## config.mk

```make
export PLATFORM = ihp-sg13g2
export DESIGN_NAME = uart_rx_gen2
export DESIGN_NICKNAME = d
export VERILOG_FILES = /design/src/rtl/uart_rx_pkg.sv /design/src/rtl/uart_rx_bit_timer.sv /design/src/rtl/uart_rx_gen2.sv
export SDC_FILE = /design/constraint.sdc
export NUM_CORES = 1
export LEC_CHECK = 0
export BUFFER_PORTS_ARGS = -buffer_cell sg13g2_buf_2
export CAP_MARGIN = 5
export CORE_MARGIN = 17
export CORE_UTILIZATION = 45
export DETAILED_ROUTE_END_ITERATION = 10
export PLACE_DENSITY = 0.65
export SLEW_MARGIN = 25
export SYNTH_ARGS = -nofsm -noshare
export SYNTH_HDL_FRONTEND = slang
export SYNTH_SLANG_ARGS = --single-unit
```

## constraint.sdc

```tcl
create_clock -name clk -period 2 [get_ports clk]
set_clock_uncertainty 0.2 [all_clocks]
set_input_delay 0.2 -clock clk [delete_from_list [all_inputs] [get_ports clk]]
set_output_delay 0.2 -clock clk [all_outputs]
set_load 0.02 [all_outputs]
```

## src/rtl/uart_rx_pkg.sv

```systemverilog
// uart_rx_pkg: shared FSM states, limits and helpers for the UART receiver.
package uart_rx_pkg;
  typedef enum logic [2:0] {IDLE, START, DATA, PARITY, STOP} state_e;
  localparam int MIN_PRESCALE = 8;
  localparam int DATA_W_MIN = 5;
  localparam int LEN_W = 4;
  function automatic logic [LEN_W-1:0] clamp_len(input logic [LEN_W-1:0] len, input logic [LEN_W-1:0] max_len);
    return len < LEN_W'(DATA_W_MIN) ? LEN_W'(DATA_W_MIN) : len > max_len ? max_len : len;
  endfunction
endpackage

```

## src/rtl/uart_rx_bit_timer.sv

```systemverilog
// uart_rx_bit_timer: per-bit edge counter with 3-sample mid-bit majority vote.
module uart_rx_bit_timer #(
  parameter int PRESCALE_W = 6
) (
  input  logic                  clk,
  input  logic                  rst_n,
  input  logic                  run_i,
  input  logic                  rx_i,
  input  logic [PRESCALE_W-1:0] prescale_i,
  output logic                  sample_o,
  output logic                  bit_o
);
  logic [PRESCALE_W-1:0] cnt_q, cnt_d, half;
  logic s0_q, s1_q;
  assign half = prescale_i >> 1;
  // While idle the counter parks at 1: the start-edge detection cycle is edge 0.
  assign cnt_d = !run_i ? PRESCALE_W'(1) : cnt_q == prescale_i - PRESCALE_W'(1) ? '0 : cnt_q + PRESCALE_W'(1);
  assign sample_o = run_i && cnt_q == half + PRESCALE_W'(1);
  assign bit_o = (s0_q & s1_q) | (s0_q & rx_i) | (s1_q & rx_i);
  always_ff @(posedge clk or negedge rst_n) begin
    if (!rst_n) begin
      cnt_q <= '0;
      s0_q  <= 1'b1;
      s1_q  <= 1'b1;
    end else begin
      cnt_q <= cnt_d;
      if (run_i && cnt_q == half - PRESCALE_W'(1)) s0_q <= rx_i;
      if (run_i && cnt_q == half) s1_q <= rx_i;
    end
  end
endmodule

```

## src/rtl/uart_rx_gen2.sv

```systemverilog
// uart_rx_gen2: configurable UART receiver with parity/framing/overrun flags
// and a valid/ready holding register for the received word.
module uart_rx_gen2
  import uart_rx_pkg::*;
#(
  parameter int DATA_W     = 8,
  parameter int PRESCALE_W = 6
) (
  input  logic                  clk,
  input  logic                  rst_n,
  input  logic                  RX_IN,
  input  logic                  PAR_EN,
  input  logic                  PAR_TYP,
  input  logic                  STOP2,
  input  logic [LEN_W-1:0]      DATA_LEN,
  input  logic [PRESCALE_W-1:0] prescale,
  input  logic                  data_ready,
  output logic [DATA_W-1:0]     P_DATA,
  output logic                  data_valid,
  output logic                  par_err,
  output logic                  stp_err,
  output logic                  ovr_err,
  output logic                  busy
);
  state_e state_q;
  logic rx_s1_q, rx_s2_q, rx_prev_q;
  logic par_en_q, par_typ_q, stop2_q, stop_idx_q, perr_q, serr_q;
  logic [LEN_W-1:0] len_q, bit_idx_q;
  logic [PRESCALE_W-1:0] ps_q;
  logic [DATA_W-1:0] shift_q, data_q;
  logic valid_q, par_err_q, stp_err_q, ovr_q;
  logic sample, rx_bit;

  uart_rx_bit_timer #(.PRESCALE_W(PRESCALE_W)) u_timer (
    .clk       (clk),
    .rst_n     (rst_n),
    .run_i     (state_q != IDLE),
    .rx_i      (rx_s2_q),
    .prescale_i(ps_q),
    .sample_o  (sample),
    .bit_o     (rx_bit)
  );

  always_ff @(posedge clk or negedge rst_n) begin
    if (!rst_n) begin
      state_q    <= IDLE;
      rx_s1_q    <= 1'b1;
      rx_s2_q    <= 1'b1;
      rx_prev_q  <= 1'b1;
      par_en_q   <= 1'b0;
      par_typ_q  <= 1'b0;
      stop2_q    <= 1'b0;
      stop_idx_q <= 1'b0;
      perr_q     <= 1'b0;
      serr_q     <= 1'b0;
      len_q      <= '0;
      bit_idx_q  <= '0;
      ps_q       <= '0;
      shift_q    <= '0;
      data_q     <= '0;
      valid_q    <= 1'b0;
      par_err_q  <= 1'b0;
      stp_err_q  <= 1'b0;
      ovr_q      <= 1'b0;
    end else begin
      rx_s1_q   <= RX_IN;
      rx_s2_q   <= rx_s1_q;
      rx_prev_q <= rx_s2_q;
      ovr_q     <= 1'b0;
      if (valid_q && data_ready) begin
        valid_q   <= 1'b0;
        par_err_q <= 1'b0;
        stp_err_q <= 1'b0;
      end
      case (state_q)
        IDLE: if (rx_prev_q && !rx_s2_q) begin
          state_q    <= START;
          par_en_q   <= PAR_EN;
          par_typ_q  <= PAR_TYP;
          stop2_q    <= STOP2;
          len_q      <= clamp_len(DATA_LEN, LEN_W'(DATA_W));
          ps_q       <= prescale < PRESCALE_W'(MIN_PRESCALE) ? PRESCALE_W'(MIN_PRESCALE) : prescale;
          bit_idx_q  <= '0;
          shift_q    <= '0;
          stop_idx_q <= 1'b0;
          perr_q     <= 1'b0;
          serr_q     <= 1'b0;
        end
        START: if (sample) state_q <= rx_bit ? IDLE : DATA;
        DATA: if (sample) begin
          shift_q   <= {rx_bit, shift_q[DATA_W-1:1]};
          bit_idx_q <= bit_idx_q + LEN_W'(1);
          if (bit_idx_q == len_q - LEN_W'(1)) state_q <= par_en_q ? PARITY : STOP;
        end
        PARITY: if (sample) begin
          perr_q  <= ^shift_q ^ rx_bit ^ par_typ_q;
          state_q <= STOP;
        end
        STOP: if (sample) begin
          if (stop2_q && !stop_idx_q) begin
            stop_idx_q <= 1'b1;
            serr_q     <= !rx_bit;
          end else begin
            state_q <= IDLE;
            // Bits were shifted in from the MSB; realign short words to the LSB.
            if (!valid_q || data_ready) begin
              data_q    <= shift_q >> (LEN_W'(DATA_W) - len_q);
              valid_q   <= 1'b1;
              par_err_q <= perr_q;
              stp_err_q <= serr_q | !rx_bit;
            end else begin
              ovr_q <= 1'b1;
            end
          end
        end
        default: state_q <= IDLE;
      endcase
    end
  end

  assign P_DATA     = data_q;
  assign data_valid = valid_q;
  assign par_err    = par_err_q;
  assign stp_err    = stp_err_q;
  assign ovr_err    = ovr_q;
  assign busy       = state_q != IDLE;
endmodule

```

## ihp-sg13g2_excerpts/config.mk

```make
# Excerpt of ihp-sg13g2/config.mk
# A value set with ?= is a default, which the design's own settings replace.
export DONT_USE_CELLS += \
sg13g2_lgcp_1 \
sg13g2_sighold \
sg13g2_slgcp_1 \
sg13g2_dfrbp_2
export MIN_ROUTING_LAYER    ?= Metal2
export MAX_ROUTING_LAYER    ?= Metal5
```

## ihp-sg13g2_excerpts/tech.lef

```lef
# Excerpt of ihp-sg13g2/lef/sg13g2_tech.lef
LAYER Metal2
  TYPE ROUTING ;
  DIRECTION VERTICAL ;
  PITCH 0.48 ;
  WIDTH 0.20 ;
END Metal2
LAYER Metal3
  TYPE ROUTING ;
  DIRECTION HORIZONTAL ;
  PITCH 0.42 ;
  WIDTH 0.20 ;
END Metal3
LAYER Metal4
  TYPE ROUTING ;
  DIRECTION VERTICAL ;
  PITCH 0.48 ;
  WIDTH 0.20 ;
END Metal4
LAYER Metal5
  TYPE ROUTING ;
  DIRECTION HORIZONTAL ;
  PITCH 0.42 ;
  WIDTH 0.20 ;
END Metal5
# Excerpt of ihp-sg13g2/lef/sg13g2_stdcell.lef
SITE CoreSite
  CLASS CORE ;
  SIZE 0.48 BY 3.78 ;
END CoreSite
```

## ihp-sg13g2_excerpts/setRC.tcl

```tcl
# Excerpt of ihp-sg13g2/setRC.tcl
# Resistance in kohm and capacitance in pF, per um of wire. Final timing uses extracted values instead.
set_layer_rc -layer Metal2 -resistance 2.53519E-03 -capacitance 1.69121E-04
set_layer_rc -layer Metal3 -resistance 1.54329E-03 -capacitance 1.82832E-04
set_layer_rc -layer Metal4 -resistance 6.31424E-04 -capacitance 1.66454E-04
set_layer_rc -layer Metal5 -resistance 6.84051E-04 -capacitance 8.57431E-05
set_wire_rc -signal -resistance 2.07259E-03 -capacitance 1.73072E-04
set_wire_rc -clock -resistance 2.48603E-03 -capacitance 1.44812E-04
```

## ihp-sg13g2_excerpts/cells.lib

```liberty
/* Parts of the Liberty data used for synthesis and timing (excerpt, values as in the source).
   Cells: for some kinds of gate, the type with the most total area after synthesis (run 1). Some
   cells of the worst setup path after layout (run 1) are included. Delay tables are given for some
   arcs of that path, cut to the rows and columns near its slews and loads. Of an arc's conditions,
   only those that set its delay on the path are kept. Everything else is left out. */
/* ihp-sg13g2/lib/sg13g2_stdcell_typ_1p20V_25C.lib */
library (sg13g2_stdcell_typ_1p20V_25C) {
  delay_model : table_lookup;
  capacitive_load_unit (1,pf);
  leakage_power_unit : "1pW";
  time_unit : "1ns";
  voltage_unit : "1V";
  input_threshold_pct_fall : 50;
  input_threshold_pct_rise : 50;
  nom_temperature : 25;
  nom_voltage : 1.2;
  output_threshold_pct_fall : 50;
  output_threshold_pct_rise : 50;
  slew_lower_threshold_pct_fall : 20;
  slew_lower_threshold_pct_rise : 20;
  slew_upper_threshold_pct_fall : 80;
  slew_upper_threshold_pct_rise : 80;
  operating_conditions (sg13g2_stdcell_typ_1p20V_25C) {
    process : 1;
    temperature : 25;
    voltage : 1.2;
  }
  lu_table_template (TIMING_DELAY_7x7ds1) {
    variable_1 : input_net_transition;
    variable_2 : total_output_net_capacitance;
  }
  cell (sg13g2_a22oi_1) {
    area : 10.8486;
    pin (Y) {
      direction : "output";
      function : "!((A1*A2)+(B1*B2))";
      max_capacitance : 0.3;
      timing () {
        related_pin : "A1";
        timing_sense : negative_unate;
        timing_type : combinational;
        when : "(A2 * B1)";
        cell_rise (TIMING_DELAY_7x7ds1) {
          index_1 ("0.0186, 0.0966");
          index_2 ("0.001, 0.0234, 0.039");
          values ( \
            "0.0540753, 0.18555, 0.275741", \
            "0.082028, 0.218856, 0.30942" \
          );
        }
      }
    }
    pin (A1) {
      direction : "input";
      capacitance : 0.00310361;
    }
    pin (A2) {
      direction : "input";
      capacitance : 0.00309569;
    }
    pin (B1) {
      direction : "input";
      capacitance : 0.00303787;
    }
    pin (B2) {
      direction : "input";
      capacitance : 0.00301539;
    }
  }
  cell (sg13g2_buf_1) {
    area : 7.2576;
    pin (X) {
      direction : "output";
      function : "A";
      max_capacitance : 0.3;
      timing () {
        related_pin : "A";
        timing_sense : positive_unate;
        timing_type : combinational;
        cell_rise (TIMING_DELAY_7x7ds1) {
          index_1 ("0.0186, 0.0966, 0.174, 0.3294");
          index_2 ("0.001, 0.0234, 0.039, 0.0648, 0.108");
          values ( \
            "0.0497009, 0.115315, 0.158891, 0.230819, 0.350969", \
            "0.0829743, 0.149228, 0.192875, 0.26469, 0.385024", \
            "0.103788, 0.170779, 0.214343, 0.286279, 0.406452", \
            "0.132908, 0.202704, 0.246186, 0.317797, 0.437829" \
          );
        }
      }
    }
    pin (A) {
      direction : "input";
      capacitance : 0.00226339;
    }
  }
  cell (sg13g2_dfrbpq_1) {
    area : 48.9888;
    cell_leakage_power : 510.516;
    pin (Q) {
      direction : "output";
      function : "IQ";
      max_capacitance : 0.3;
    }
    pin (CLK) {
      direction : "input";
      capacitance : 0.00276968;
    }
    pin (D) {
      direction : "input";
      capacitance : 0.00141962;
    }
    pin (RESET_B) {
      direction : "input";
      capacitance : 0.00508666;
    }
    ff (IQ,IQN) {
      clear : "RESET_B'";
      clocked_on : "CLK";
      next_state : "D";
    }
  }
  cell (sg13g2_mux2_1) {
    area : 18.144;
    cell_leakage_power : 246.339;
    pin (X) {
      direction : "output";
      function : "(!S*A0)+(S*A1)";
      max_capacitance : 0.3;
      timing () {
        related_pin : "A0";
        timing_sense : positive_unate;
        timing_type : combinational;
        cell_fall (TIMING_DELAY_7x7ds1) {
          index_1 ("0.0186, 0.0966, 0.174");
          index_2 ("0.001, 0.0234");
          values ( \
            "0.0971854, 0.171616", \
            "0.128783, 0.204304", \
            "0.152721, 0.23051" \
          );
        }
      }
    }
    pin (A0) {
      direction : "input";
      capacitance : 0.00278055;
    }
    pin (A1) {
      direction : "input";
      capacitance : 0.00288461;
    }
    pin (S) {
      direction : "input";
      capacitance : 0.00505031;
    }
  }
  cell (sg13g2_nand4_1) {
    area : 10.8864;
    pin (Y) {
      direction : "output";
      function : "!(A*B*C*D)";
      max_capacitance : 0.3;
      timing () {
        related_pin : "D";
        timing_sense : negative_unate;
        timing_type : combinational;
        cell_fall (TIMING_DELAY_7x7ds1) {
          index_1 ("0.0186, 0.0966");
          index_2 ("0.001, 0.0234");
          values ( \
            "0.0829563, 0.26089", \
            "0.108794, 0.289985" \
          );
        }
      }
    }
    pin (A) {
      direction : "input";
      capacitance : 0.00287103;
    }
    pin (B) {
      direction : "input";
      capacitance : 0.00301034;
    }
    pin (C) {
      direction : "input";
      capacitance : 0.00302907;
    }
    pin (D) {
      direction : "input";
      capacitance : 0.00299934;
    }
  }
  cell (sg13g2_o21ai_1) {
    area : 9.072;
    cell_leakage_power : 126.64;
    pin (Y) {
      direction : "output";
      function : "!((A1+A2)*B1)";
      max_capacitance : 0.3;
    }
    pin (A1) {
      direction : "input";
      capacitance : 0.00337155;
    }
    pin (A2) {
      direction : "input";
      capacitance : 0.0033406;
    }
    pin (B1) {
      direction : "input";
      capacitance : 0.00320963;
    }
  }
  cell (sg13g2_xnor2_1) {
    area : 14.5152;
    cell_leakage_power : 194.767;
    pin (Y) {
      direction : "output";
      function : "!(A^B)";
      max_capacitance : 0.3;
    }
    pin (A) {
      direction : "input";
      capacitance : 0.00562179;
    }
    pin (B) {
      direction : "input";
      capacitance : 0.00508831;
    }
  }
}
```

; ---- After elaboration in Yosys (flattened, before gate mapping)
; Index checks and enable logic that the tools add are counted.
[classes]
n_mul = 0
n_bitwise = 9
add_sub_neg = 7
shift = 1
order_cmp = 3
n_reduce_logical = 23
div = 0
muxes = 49
n_eq_ne = 17
[op_table]
columns = operator, n
row1 = two-way mux 1 bit, 25
row2 = two-way mux 3 bit, 8
row3 = == test 6 bit, 3
row4 = two-way mux 6 bit, 3
row5 = two-way mux 4 bit, 4
row6 = two-way mux 8 bit, 2
row7 = inequality test 2 bit (second input constant), 8
row8 = one-hot mux 8 bit (2 select lines), 1
row9 = one-hot mux 3 bit (5 select lines), 1
row10 = one-hot mux 4 bit (2 select lines), 1
row11 = AND reduction 4 bit, 2
row12 = parity 8 bit, 1
row13 = >> shifter 8 x 4 -> 8 bit, 1
row14 = AND reduction 7 bit, 1
row15 = adder 5 x 1 -> 6 bit (second input constant), 1
row16 = adder 6 x 1 -> 6 bit (second input constant), 1
row17 = == test 3 x 2 -> 1 bit (second input constant), 2
row18 = == test 6 x 5 -> 1 bit, 1
row19 = logical AND 1 bit, 6
row20 = less-than comparator 6 x 4 -> 1 bit (second input constant), 1
row21 = one-hot mux 1 bit (2 select lines), 3
row22 = AND reduction 3 bit, 2
row23 = nonzero test 2 bit, 3
row24 = subtractor 5 x 1 -> 6 bit (second input constant), 1
row25 = other kinds (19), 27
[totals]
ff_bits = 54
romBits = 0
inputBits = 17
ram_bits = 0
latchBits = 0
memories = 0
wordCells = 131
out_inout_bits = 13

; ---- Depth between registers and ports, before layout
; Gate-level depths: netlist (run 1).
[logic_depth]
depth_word = 9
ltp_mapped = 9
ltp_nobuf = 6

; ---- Hierarchy
; From an unflattened synthesis (run 1), not the netlist that was laid out.
[hier_totals]
hier_cells = 333
area_unflattened_um2 = 5784.1
[by_module_without_submodules]
columns = module, area_per_inst_um2, cells_per_inst, n_inst, seq_area_each_um2
row1 = uart_rx_gen2, 4318.1, 237, 1, 2253.5
row2 = uart_rx_bit_timer, 1466.0, 96, 1, 391.9

; ---- Worst setup path after synthesis (run 1)
; No wires, ideal clock.
[synth_path]
path_kind = register -> register
start = reg ps_q[3]
end = reg perr_q
synth_period_minus_slack_ns = 1.556
stages_incl_launch_ff = 9
n_path_buf = 2
slack_ns = 0.444
setup_time_ns = 0.118
t_arrival_ns = 1.238
required_ns = 1.682
cell_sequence = dfrbpq_1 buf_4 xor2_1 mux2_1 a22oi_1 and3_1 buf_4 nand4_1 mux2_1
[synth_between]
elab_chain_len = 5
[synth_lines]
columns = item, line
row1 = "start, declared", uart_rx_gen2.sv:29  ; logic [PRESCALE_W-1:0] ps_q;
row2 = "start signal, assigned", uart_rx_gen2.sv:82  ; ps_q <= prescale < PRESCALE_W'(MIN_PRESCALE) ? PRESCALE_W'(MIN_PRESCALE) : prescale;
row3 = adder 5 x 1 -> 6 bit, uart_rx_bit_timer.sv:18  ; assign sample_o = run_i && cnt_q == half + PRESCALE_W'(1);
row4 = == test 6 bit, uart_rx_bit_timer.sv:18
row5 = logical AND 1 bit, uart_rx_bit_timer.sv:18
row6 = inequality test 2 bit (no source line), -
row7 = AND reduction 3 bit (no source line), -
row8 = "end signal, assigned", uart_rx_gen2.sv:96  ; perr_q <= ^shift_q ^ rx_bit ^ par_typ_q;
row9 = "end, declared", uart_rx_gen2.sv:27  ; logic par_en_q, par_typ_q, stop2_q, stop_idx_q, perr_q, serr_q;
; Every way passes these cells.
; A chain may end at the register's enable or synchronous reset.

; ---- Final worst setup path (run 1)
[layout_path]
start = reg ps_q[2]
end = reg perr_q
; The elaborated chain is that of the path after synthesis.

; ---- Use of the excerpt's cells after synthesis (run 1)
[synth_cell_usage]
columns = cell, n, total_area_um2
row1 = dfrbpq_1, 54, 2645.4
row2 = mux2_1, 24, 435.5
row3 = o21ai_1, 34, 308.4
row4 = xnor2_1, 18, 261.3
row5 = buf_1, 19, 137.9
row6 = nand4_1, 10, 108.9
row7 = a22oi_1, 8, 86.8
row8 = other types (21), 191, 1896.0
row9 = all cells, 358, 5880.2

; ---- Slew, load and delay along the final worst setup path (run 1)
; Extracted parasitics: loads include the wires, and delays are computed at the effective capacitance, not at the whole load.
[layout_path_start]
path_kind = register -> register
launch_clock_arrival_ns = 0.2360
[layout_arcs]
columns = cell, pins, edge_in_out, input_wire_delay_ns, input_transition_ns, fanout, load_cap_pF, cell_delay_ns
row1 = dfrbpq_1, CLK -> Q, rise -> rise, 0.0000, 0.0496, 8, 0.0347, 0.2680
row2 = buf_1, A -> X, rise -> rise, 0.0003, 0.1460, 4, 0.0221, 0.1590
row3 = nand3b_1, C -> Y, rise -> fall, 0.0002, 0.0982, 1, 0.0051, 0.1115
row4 = mux2_1, A0 -> X, fall -> fall, 0.0001, 0.0744, 1, 0.0038, 0.1292
row5 = a22oi_1, A1 -> Y, fall -> rise, 0.0000, 0.0379, 2, 0.0076, 0.1002
row6 = and3_1, A -> X, rise -> rise, 0.0001, 0.1013, 2, 0.0102, 0.1543
row7 = buf_1, A -> X, rise -> rise, 0.0001, 0.0589, 7, 0.0394, 0.1773
row8 = buf_1, A -> X, rise -> rise, 0.0004, 0.1657, 4, 0.0156, 0.1450
row9 = nand4_1, D -> Y, rise -> fall, 0.0001, 0.0737, 1, 0.0061, 0.1419
row10 = mux2_1, S -> X, fall -> rise, 0.0000, 0.1107, 1, 0.0021, 0.1560
[layout_capture]
t_arrival_ns = 1.7795
required_ns = 1.9216
slack_ns = 0.1421

==> results of run 1 <==
stage by stage:
stage,utilization (%),instances,hold WS [ns]
2_1_floorplan,-,358,-0.0164
3_5_place_dp,50.1,401,-0.0107
3_3_place_gp,50.1,401,-0.0123
4_1_cts,52.8,424,0.00265
5_1_grt,53.1,427,0.00935
6_report,53.1,427,0.00186
placed cells by master, fill, tap and decap left out:
| cell type | n |
|---|---|
| a21o_1 | 5 |
| a21oi_1 | 8 |
| a221oi_1 | 3 |
| a22oi_1 | 8 |
| and2_1 | 9 |
| and3_1 | 2 |
| buf_1 | 34 |
| buf_2 | 32 |
| buf_4 | 9 |
| buf_8 | 1 |
| dfrbpq_1 | 54 |
| dlygate4sd3_1 | 14 |
| inv_1 | 27 |
| mux2_1 | 24 |
| mux4_1 | 5 |
| nand2_1 | 17 |
| nand2b_1 | 13 |
| nand3_1 | 17 |
| nand3b_1 | 8 |
| nand4_1 | 10 |
| nor2_1 | 26 |
| nor2b_1 | 10 |
| nor3_1 | 11 |
| nor4_1 | 6 |
| o21ai_1 | 34 |
| or2_1 | 4 |
| or3_1 | 5 |
| or4_1 | 3 |
| xnor2_1 | 18 |
| xor2_1 | 10 |
cell families (layout without fill, tap and decap cells):
family / count (synthesis) / after routing / synth area share, %
flops: 54 / 54 / 45.0
compound gates: 58 / 58 / 9.78
simple gates: 141 / 141 / 22.1
mux: 29 / 29 / 10.6
buf+inv: 48 / 117 / 5.55
xor+xnor: 28 / 28 / 6.91
layer usage:
| layer | global-route usage, % | part of all wire (%) |
|---|---|---|
| Metal2 | 15.4 | 51 |
| Metal3 | 10.9 | 48 |
| Metal4 | 0.0209 | 1.5 |
| Metal5 | 0 | 0 |
power by group:
| group | switching (mW) | internal (mW) |
|---|---|---|
| logic | 0.555 | 0.585 |
| registers | 0.177 | 1.73 |
| clock network | 0.231 | 0.169 |
registers in the layout (all words and copies together), names as in the netlist, 3 cells and up:
register	flops
bit_idx_q	4
ps_q	6
len_q	4
shift_q	8
u_timer.cnt_q	6
state_q	3
P_DATA	8
worst max-delay path, delay by kind of cell, from the launching register on:
family / cells / cell delay, ns
AOI/OAI and AO/OA: 1 / 0.10
muxes: 2 / 0.29
buffers and inverters: 3 / 0.49
DFF: 1 / 0.27
and+or+nand+nor: 3 / 0.40
repair_timing:
| item | CTS | global route |
|---|---|---|
| endpoints found under the hold margin | 16 | 1 |
| gates resized for setup | 0 | 0 |
| hold buffers | 12 | 2 |
| setup endpoints to repair | 0 | 1 |
| setup buffers | 0 | 1 |
synthesized netlist by cell type, types with 11 or more instances:
| cell | number | area (um2) |
|---|---|---|
| nand2b_1 | 13 | 118 |
| inv_1 | 25 | 136 |
| mux2_1 | 24 | 435 |
| xnor2_1 | 18 | 261 |
| o21ai_1 | 34 | 308 |
| nand2_1 | 17 | 123 |
| nand3_1 | 17 | 154 |
| buf_1 | 19 | 138 |
| nor3_1 | 11 | 99.8 |
| dfrbpq_1 | 54 | 2650 |
| nor2_1 | 26 | 189 |
final timing paths:
check | endpoint | cells past startpoint | slack [ns]
setup reg to reg | perr_q$_DFFE_PN0P_ | 9 | 0.14
hold reg to reg | rx_s2_q$_DFF_PN1_ | 0 | 0.002
hold / removal | rx_s2_q$_DFF_PN1_ | 0 | 0.002
min in group asynchronous | rx_prev_q$_DFF_PN1_ | 2 | 0.16
setup / recovery | perr_q$_DFFE_PN0P_ | 9 | 0.14
max in group asynchronous | serr_q$_DFFE_PN0P_ | 3 | 1.13
final cells by class:
| cell class | instances | area (um2) |
|---|---|---|
| multi-input combinational | 256 | 2910 |
| fill | 703 | 5850 |
| clock buffer | 9 | 131 |
| clock inverter | 2 | 10.9 |
| sequential | 54 | 2650 |
| inverter | 25 | 136 |
| timing repair buffer | 81 | 789 |
==> flow_metrics.tcl, run 1 <==
set metrics [dict create \
    dr.pass1.iters 4 \
    slew_viol_final 0 \
    initial_core_util_pct 47.2 \
    ir_drop_uv 5370 \
    area_delta_synth_final_pct 12.6 \
    h-tree-depth 3 \
    dominantRegCellSynth "dfrbpq_1" \
    avgSynthCellArea_um2 16.4 \
    worstHoldStart "rx_s1_q$_DFF_PN1_" \
    core_um2 12500 \
    tap_cells 0 \
    period_needed_ns 1.86 \
    vias_per_cell 6.24 \
    dr_wl_metal3_mm 4.72 \
    wl_metal4_um 143 \
    crit_fanout 8 \
    insertion_delay_ns 0.24 \
    ys_seq_area_share_pct 45.0 \
    drv_fanout 0 \
    grt_pass1_vias 2750 \
    layout-drive-gt1-share_pct 9.84 \
    io_buffers 29 \
    root_buffer "buf_4" \
    leakagePower_nw 399 \
    cp_data_required_time_ns 1.92 \
    die_area_um2 22000 \
    synth_nets 375 \
    crit_path_max_incr_delay_ns 0.27 \
    drc 0 \
    grt_usage_pct 6.45 \
    tightest_slew_ns 0.354 \
    cts_tree "done" \
    antenna_found_initial 0 \
    crit_chain "buf_1 -> nand3b_1 -> mux2_1 -> a22oi_1 -> and3_1 -> buf_1 -> buf_1 -> nand4_1 -> mux2_1" \
    n_antenna_cell 0 \
    crit_path_start "ps_q[2]$_DFFE_PN0P_" \
    cap_violations 0 \
    die_w_um 148 \
    clock-sinks 54 \
    clockBufferDepth 2 \
    hpwlAfterDp_mm 7.52 \
    wire_per_inst_um 23.0 \
    crit_path_end_kind "register" \
    wl_metal2_mm 4.97 \
    synth_cell_types 28 \
    cellPowerDensity_nw_per_um2 521 \
    synth-seq-cells 54 \
    syn_inst 358 \
    grt_start_max_net_pins 9 \
    cts_inserted_buffers 9 \
    hold_viol_final 0 \
    grt_pass1_wl_mm 16.5 \
    fmax_mhz 538 \
    via_count 2664 \
    fin_area_um2 6620 \
    crit_top_cell "buf_1" \
    status "complete, no violations" \
    p_total_mw 3.45 \
    nets 444 \
    rsz0062_at_grt "false" \
    clk_pin_slew_worst_paths_ns 0.05 \
    worstSetupPathType "register to register" \
    gr-total-overflow 0 \
    crit_arrival_ns 1.78 \
    drt_iter0_drc 213 \
    setup_viol 0 \
    post_dp_cell_area_um2 6240 \
    ant_nets 0 \
    yosysWarnings 1 \
    synth_area_um2 5880 \
    r2r-start "ps_q[2]$_DFFE_PN0P_" \
    place_congestion 0.499 \
    setup_ws_ns 0.142 \
    timing.final.crit_share_pct 92.9 \
    setup_tns_ns 0 \
    die_h_um 148 \
    slew_headroom_pct 85.9 \
    place_ws_ns 0.133 \
    cp_slowest_cell "dfrbpq_1" \
    hold_path_class "register to register" \
    wl_mm 9.83 \
    io_pins 30 \
    row_count 29 \
    start_kind "register" \
]
(Power assumes the default switching activity.)
==> inputs of run 2 (changes only) <==
--- a/config.mk
+++ b/config.mk
@@ -8,9 +8,9 @@
 export BUFFER_PORTS_ARGS = -buffer_cell sg13g2_buf_2
 export CAP_MARGIN = 5
 export CORE_MARGIN = 17
-export CORE_UTILIZATION = 45
+export CORE_UTILIZATION = 42
 export DETAILED_ROUTE_END_ITERATION = 10
-export PLACE_DENSITY = 0.65
+export PLACE_DENSITY = 0.61
 export SLEW_MARGIN = 25
 export SYNTH_ARGS = -nofsm -noshare
 export SYNTH_HDL_FRONTEND = slang
==> flow_metrics.tcl, run 2 (synthesized netlist as in run 1, its figures left out) <==
set metrics [dict create \
    status "complete, but fails checks" \
    violations "negative hold slack" \
    clockBufferDepth 2 \
    root_buffer "buf_4" \
    slew_headroom_pct 87.0 \
    period_needed_ns 1.81 \
    die_w_um 152 \
    ant_nets 0 \
    timing.final.crit_share_pct 90.6 \
    start_kind "register" \
    row_count 30 \
    grt_pass1_wl_mm 16.0 \
    grtUsagemetal3_pct 10.4 \
    grt_usage_pct 5.89 \
    fmax_mhz 552 \
    gr-total-overflow 0 \
    insertion_delay_ns 0.24 \
    drv_fanout 0 \
    n_antenna_cell 0 \
    hold_viol_final 1 \
    tightest_slew_ns 0.325 \
    hold_path_class "register to register" \
    area_delta_synth_final_pct 12.5 \
    final_common_cell "dfrbpq_1" \
    tap_cells 0 \
    grt_util_metal2_pct 13.3 \
    crit_fanout 6 \
    io_buffers 29 \
    rsz0062_at_grt "false" \
    drt_iter0_drc 167 \
    die_h_um 152 \
    io_pins 30 \
    cp_data_required_time_ns 1.92 \
    drc 0 \
    whs_ns -0.00108 \
    grt_start_max_net_pins 9 \
    vias_per_cell 6.13 \
    ir_drop_uv 4810 \
    place_congestion 0.474 \
    grt_pass1_vias 2778 \
    via_count 2622 \
    cellPowerDensity_nw_per_um2 520 \
    nets 445 \
    use_metal4_pct 0.0981 \
    core_um2 13300 \
    setup_viol 0 \
    worstSetupPathType "register to register" \
    wl_mm 9.74 \
    cts_tree "done" \
    layout_common_cells "dfrbpq_1, buf_1, o21ai_1" \
    initial_core_util_pct 44.1 \
    cap_violations 0 \
    dr.pass1.iters 4 \
    leakagePower_nw 451 \
    antenna_found_initial 0 \
    wire_per_inst_um 22.8 \
    die_area_um2 23200 \
    p_total_mw 3.44 \
    hpwlAfterDp_mm 7.53 \
    grt_busiest_layer "Metal2" \
    crit_path_end_kind "register" \
    h-tree-depth 3 \
    layout-drive-gt1-share_pct 9.35 \
    setup_tns_ns 0 \
    cts_inserted_buffers 9 \
    clk_pin_slew_worst_paths_ns 0.05 \
    slew_viol_final 0 \
    clock-sinks 54 \
    crit_arrival_ns 1.73 \
]
-- run 2: cell count changes in the layout (fill, tap and decap cells not counted), sizes merged --
cell / previous run / this run
buf: 76 / 77
-- run 2: final cells by class --
cell class | instances | area [um2]
multi-input cells | 256 | 2910
repair buffers | 82 | 784
clock buffers | 9 | 131
inverters | 25 | 136
fillers | 774 | 6720
flip-flops and latches | 54 | 2650
clock inverters | 2 | 10.9
-- run 2: power breakdown --
group / switching (mW) / internal (mW)
Clock: 0.237 / 0.169
Combinational: 0.547 / 0.579
Sequential: 0.173 / 1.73
Total: 0.958 / 2.48
-- run 2: final timing paths --
| kind | slack [ns] | cells after the start | end | startpoint |
|---|---|---|---|---|
| max | 0.19 | 8 | perr_q$_DFFE_PN0P_ | u_timer.cnt_q[2]$_DFF_PN0_ |
| min | -0.001 | 0 | rx_s2_q$_DFF_PN1_ | rx_s1_q$_DFF_PN1_ |
| max reg2reg | 0.19 | 8 | perr_q$_DFFE_PN0P_ | u_timer.cnt_q[2]$_DFF_PN0_ |
| min reg2reg | -0.001 | 0 | rx_s2_q$_DFF_PN1_ | rx_s1_q$_DFF_PN1_ |
| max in group asynchronous | 0.72 | 4 | P_DATA[6]$_DFFE_PN0P_ | rst_n |
| min in group asynchronous | 0.34 | 2 | rx_s1_q$_DFF_PN1_ | rst_n |
-- run 2: critical path, cell delays in order (launching register included) --
cell      delay, ns
dfrbpq_1       0.24
xor2_1         0.22
mux2_1         0.21
a22oi_1        0.10
and3_1         0.14
buf_1          0.12
buf_1          0.16
nand4_1        0.16
mux2_1         0.16
-- run 2: through the flow --
stage / instance area (um2) / hold slack (ns) / utilization (%) / std cells / setup slack [ns]
final: 6620 / -0.00108 / 49.6 / 428 / 0.188
after global routing: 6620 / 0.00388 / 49.6 / 428 / 0.0470
after CTS: 6620 / 0.000977 / 49.6 / 428 / 0.197
after detailed placement: 6250 / -0.0137 / 46.8 / 403 / 0.204
after global placement: 6250 / -0.0152 / 46.8 / 403 / 0.236
after floorplan: 5880 / -0.0164 / - / 358 / 0.444
-- run 2: what timing repair did --
item,CTS,global route
setup buffers,0,0
hold buffers,14,0
endpoints found under the hold margin,16,0
setup endpoints to repair,0,0
resized for setup,0,0
-- run 2: per-layer routing --
layer   vias to the layer above  routed length, um
Metal1                     1422                  -
Metal2                     1172               4700
Metal3                       28               4860
Metal4                        0                186
Metal5                        -                  0
==> inputs of run 3 (changes only) <==
--- a/config.mk
+++ b/config.mk
@@ -10,7 +10,7 @@
 export CORE_MARGIN = 17
 export CORE_UTILIZATION = 42
 export DETAILED_ROUTE_END_ITERATION = 10
-export PLACE_DENSITY = 0.61
+export PLACE_DENSITY = 0.64
 export SLEW_MARGIN = 25
 export SYNTH_ARGS = -nofsm -noshare
 export SYNTH_HDL_FRONTEND = slang
==> constraint.sdc (replaced) <==
create_clock -name clk -period 1.6 [get_ports clk]
set_clock_uncertainty 0.2 [all_clocks]
set_input_delay 0.16 -clock clk [delete_from_list [all_inputs] [get_ports clk]]
set_output_delay 0.16 -clock clk [all_outputs]
set_load 0.02 [all_outputs]
==> flow_metrics.tcl, run 3 (synthesized netlist as in run 1, its figures left out) <==
set metrics [dict create \
    clockBufferDepth 2 \
    worstSetupPathType "register to register" \
    worstHoldStart "rx_s1_q$_DFF_PN1_" \
    tap_cells 0 \
    whs_ns 0.00194 \
    crit_arrival_ns 1.50 \
    drv_fanout 0 \
    worstHoldEndpoint "rx_s2_q$_DFF_PN1_" \
    io_pins 30 \
    r2r-start "ps_q[3]$_DFFE_PN0P_" \
    slew_headroom_pct 89.9 \
    place_congestion 0.496 \
    die_w_um 152 \
    setup_viol 0 \
    area_delta_synth_final_pct 19.0 \
    r2r_cells 7 \
    ant_nets 0 \
    tightest_slew_ns 0.252 \
    drt_iter0_drc 158 \
    cts_inserted_buffers 9 \
    grt_pass1_wl_mm 17.0 \
    leakagePower_nw 434 \
    root_buffer "buf_4" \
    core_um2 13300 \
    antenna_found_initial 0 \
    gr-total-overflow 0 \
    insertion_delay_ns 0.24 \
    slew_viol_final 0 \
    r2r_slack_ns 0.02 \
    fmax_mhz 632 \
    status "complete, no violations" \
    h-tree-depth 3 \
    crit_fanout 8 \
    grt_pass1_vias 2871 \
    grt_usage_pct 6.21 \
    hold_viol_final 0 \
    cap_violations 0 \
    cp_data_required_time_ns 1.52 \
    via_count 2800 \
    timing.final.crit_share_pct 99.0 \
    die_h_um 152 \
    row_count 30 \
    placed_cells 424 \
    wl_metal4_um 220 \
    die_area_um2 23200 \
    initial_core_util_pct 44.1 \
    nets 472 \
    period_needed_ns 1.58 \
    fin_cells 455 \
    start_kind "register" \
    wl_metal2_mm 5.46 \
    vias_per_cell 6.15 \
    hold_path_class "register to register" \
    r2r_end "P_DATA[4]$_DFFE_PN0P_" \
    drc 0 \
    crit_path_end_kind "register" \
    grt_start_max_net_pins 9 \
    cellPowerDensity_nw_per_um2 646 \
    layout_common_cells "dfrbpq_1, buf_1, buf_2" \
    layout-drive-gt1-share_pct 14.5 \
    timing.hold.worst_path_depth 0 \
    wl_mm 10.5 \
    clk_pin_slew_worst_paths_ns 0.05 \
    clock-sinks 54 \
    rsz0062_at_grt "true" \
    ir_drop_uv 17200 \
    wire_per_inst_um 23.0 \
    io_buffers 29 \
    n_antenna_cell 0 \
    fin_util_pct 52.5 \
    cts_tree "done" \
    dr.pass1.iters 8 \
    hpwlAfterDp_mm 8.10 \
    dr_wl_metal3_mm 4.76 \
    fillerInstances 766 \
    final_common_cell "dfrbpq_1" \
]
[run 3: changes by cell type in the layout (fill, tap and decap cells not counted), sizes merged]
cell	delta
buf	+25
dlygate4sd3	+2
[run 3: layout make-up]
| type | count | area (um2) | share of cell area, % |
|---|---|---|---|
| multi-input combinational | 256 | 2920 | 41.8 |
| timing repair buffer | 109 | 1150 | 16.4 |
| sequential | 54 | 2650 | 37.9 |
| clock inverter | 2 | 10.9 | 0.156 |
| inverter | 25 | 136 | 1.95 |
| clock buffer | 9 | 131 | 1.87 |
[run 3: repair_timing]
item,in CTS,in global routing
setup endpoints to repair,6,35
hold endpoints to repair,18,0
resized for setup,3,17
hold buffers,16,0
pin swaps,2,11
setup buffers,0,5
[run 3: per-layer routing]
layer / track usage, % / share of wire [%] / vias up
Metal1: - / - / 1483
Metal2: 15.4 / 52 / 1257
Metal3: 10.1 / 46 / 58
Metal4: 0 / 2.1 / 2
Metal5: 0 / 0.086 / -
[run 3: worst max path at each step]
stage,startpoint,to,cells after the start
global placement,ps_q[3]$_DFFE_PN0P_,perr_q$_DFFE_PN0P_,8
CTS,ps_q[3]$_DFFE_PN0P_,perr_q$_DFFE_PN0P_,8
global route,ps_q[3]$_DFFE_PN0P_,bit_idx_q[3]$_DFFE_PN0P_,9
finish,ps_q[3]$_DFFE_PN0P_,P_DATA[4]$_DFFE_PN0P_,7
floorplan,ps_q[3]$_DFFE_PN0P_,perr_q$_DFFE_PN0P_,8
detailed placement,ps_q[2]$_DFFE_PN0P_,perr_q$_DFFE_PN0P_,8
[run 3: report_power, final]
group | switching [mW] | internal (mW)
Sequential | 0.170 | 2.17
Combinational | 0.813 | 0.877
Clock | 0.277 | 0.211
Total | 1.26 | 3.26
[run 3: critical path, cell delays in order, from the launching register on]
cell and delay (ns):
dfrbpq_2 0.20, xor2_1 0.16, mux2_1 0.19, a22oi_1 0.11, and3_2 0.19, nand4_1 0.12, buf_4 0.14, mux2_1 0.14
[run 3: metrics by stage]
step | setup slack (ns) | cell area, um2 | power, mW | setup TNS (ns)
after floorplan | 0.0438 | 5880 | 3.49 | 0
after global placement | 0.0334 | 6480 | 3.89 | 0
after detailed placement | -0.00720 | 6480 | 3.93 | -0.00959
after CTS | -0.00484 | 6900 | 4.46 | -0.00484
after global routing | -0.0892 | 7000 | 4.76 | -1.33
final | 0.0168 | 7000 | 4.52 | 0
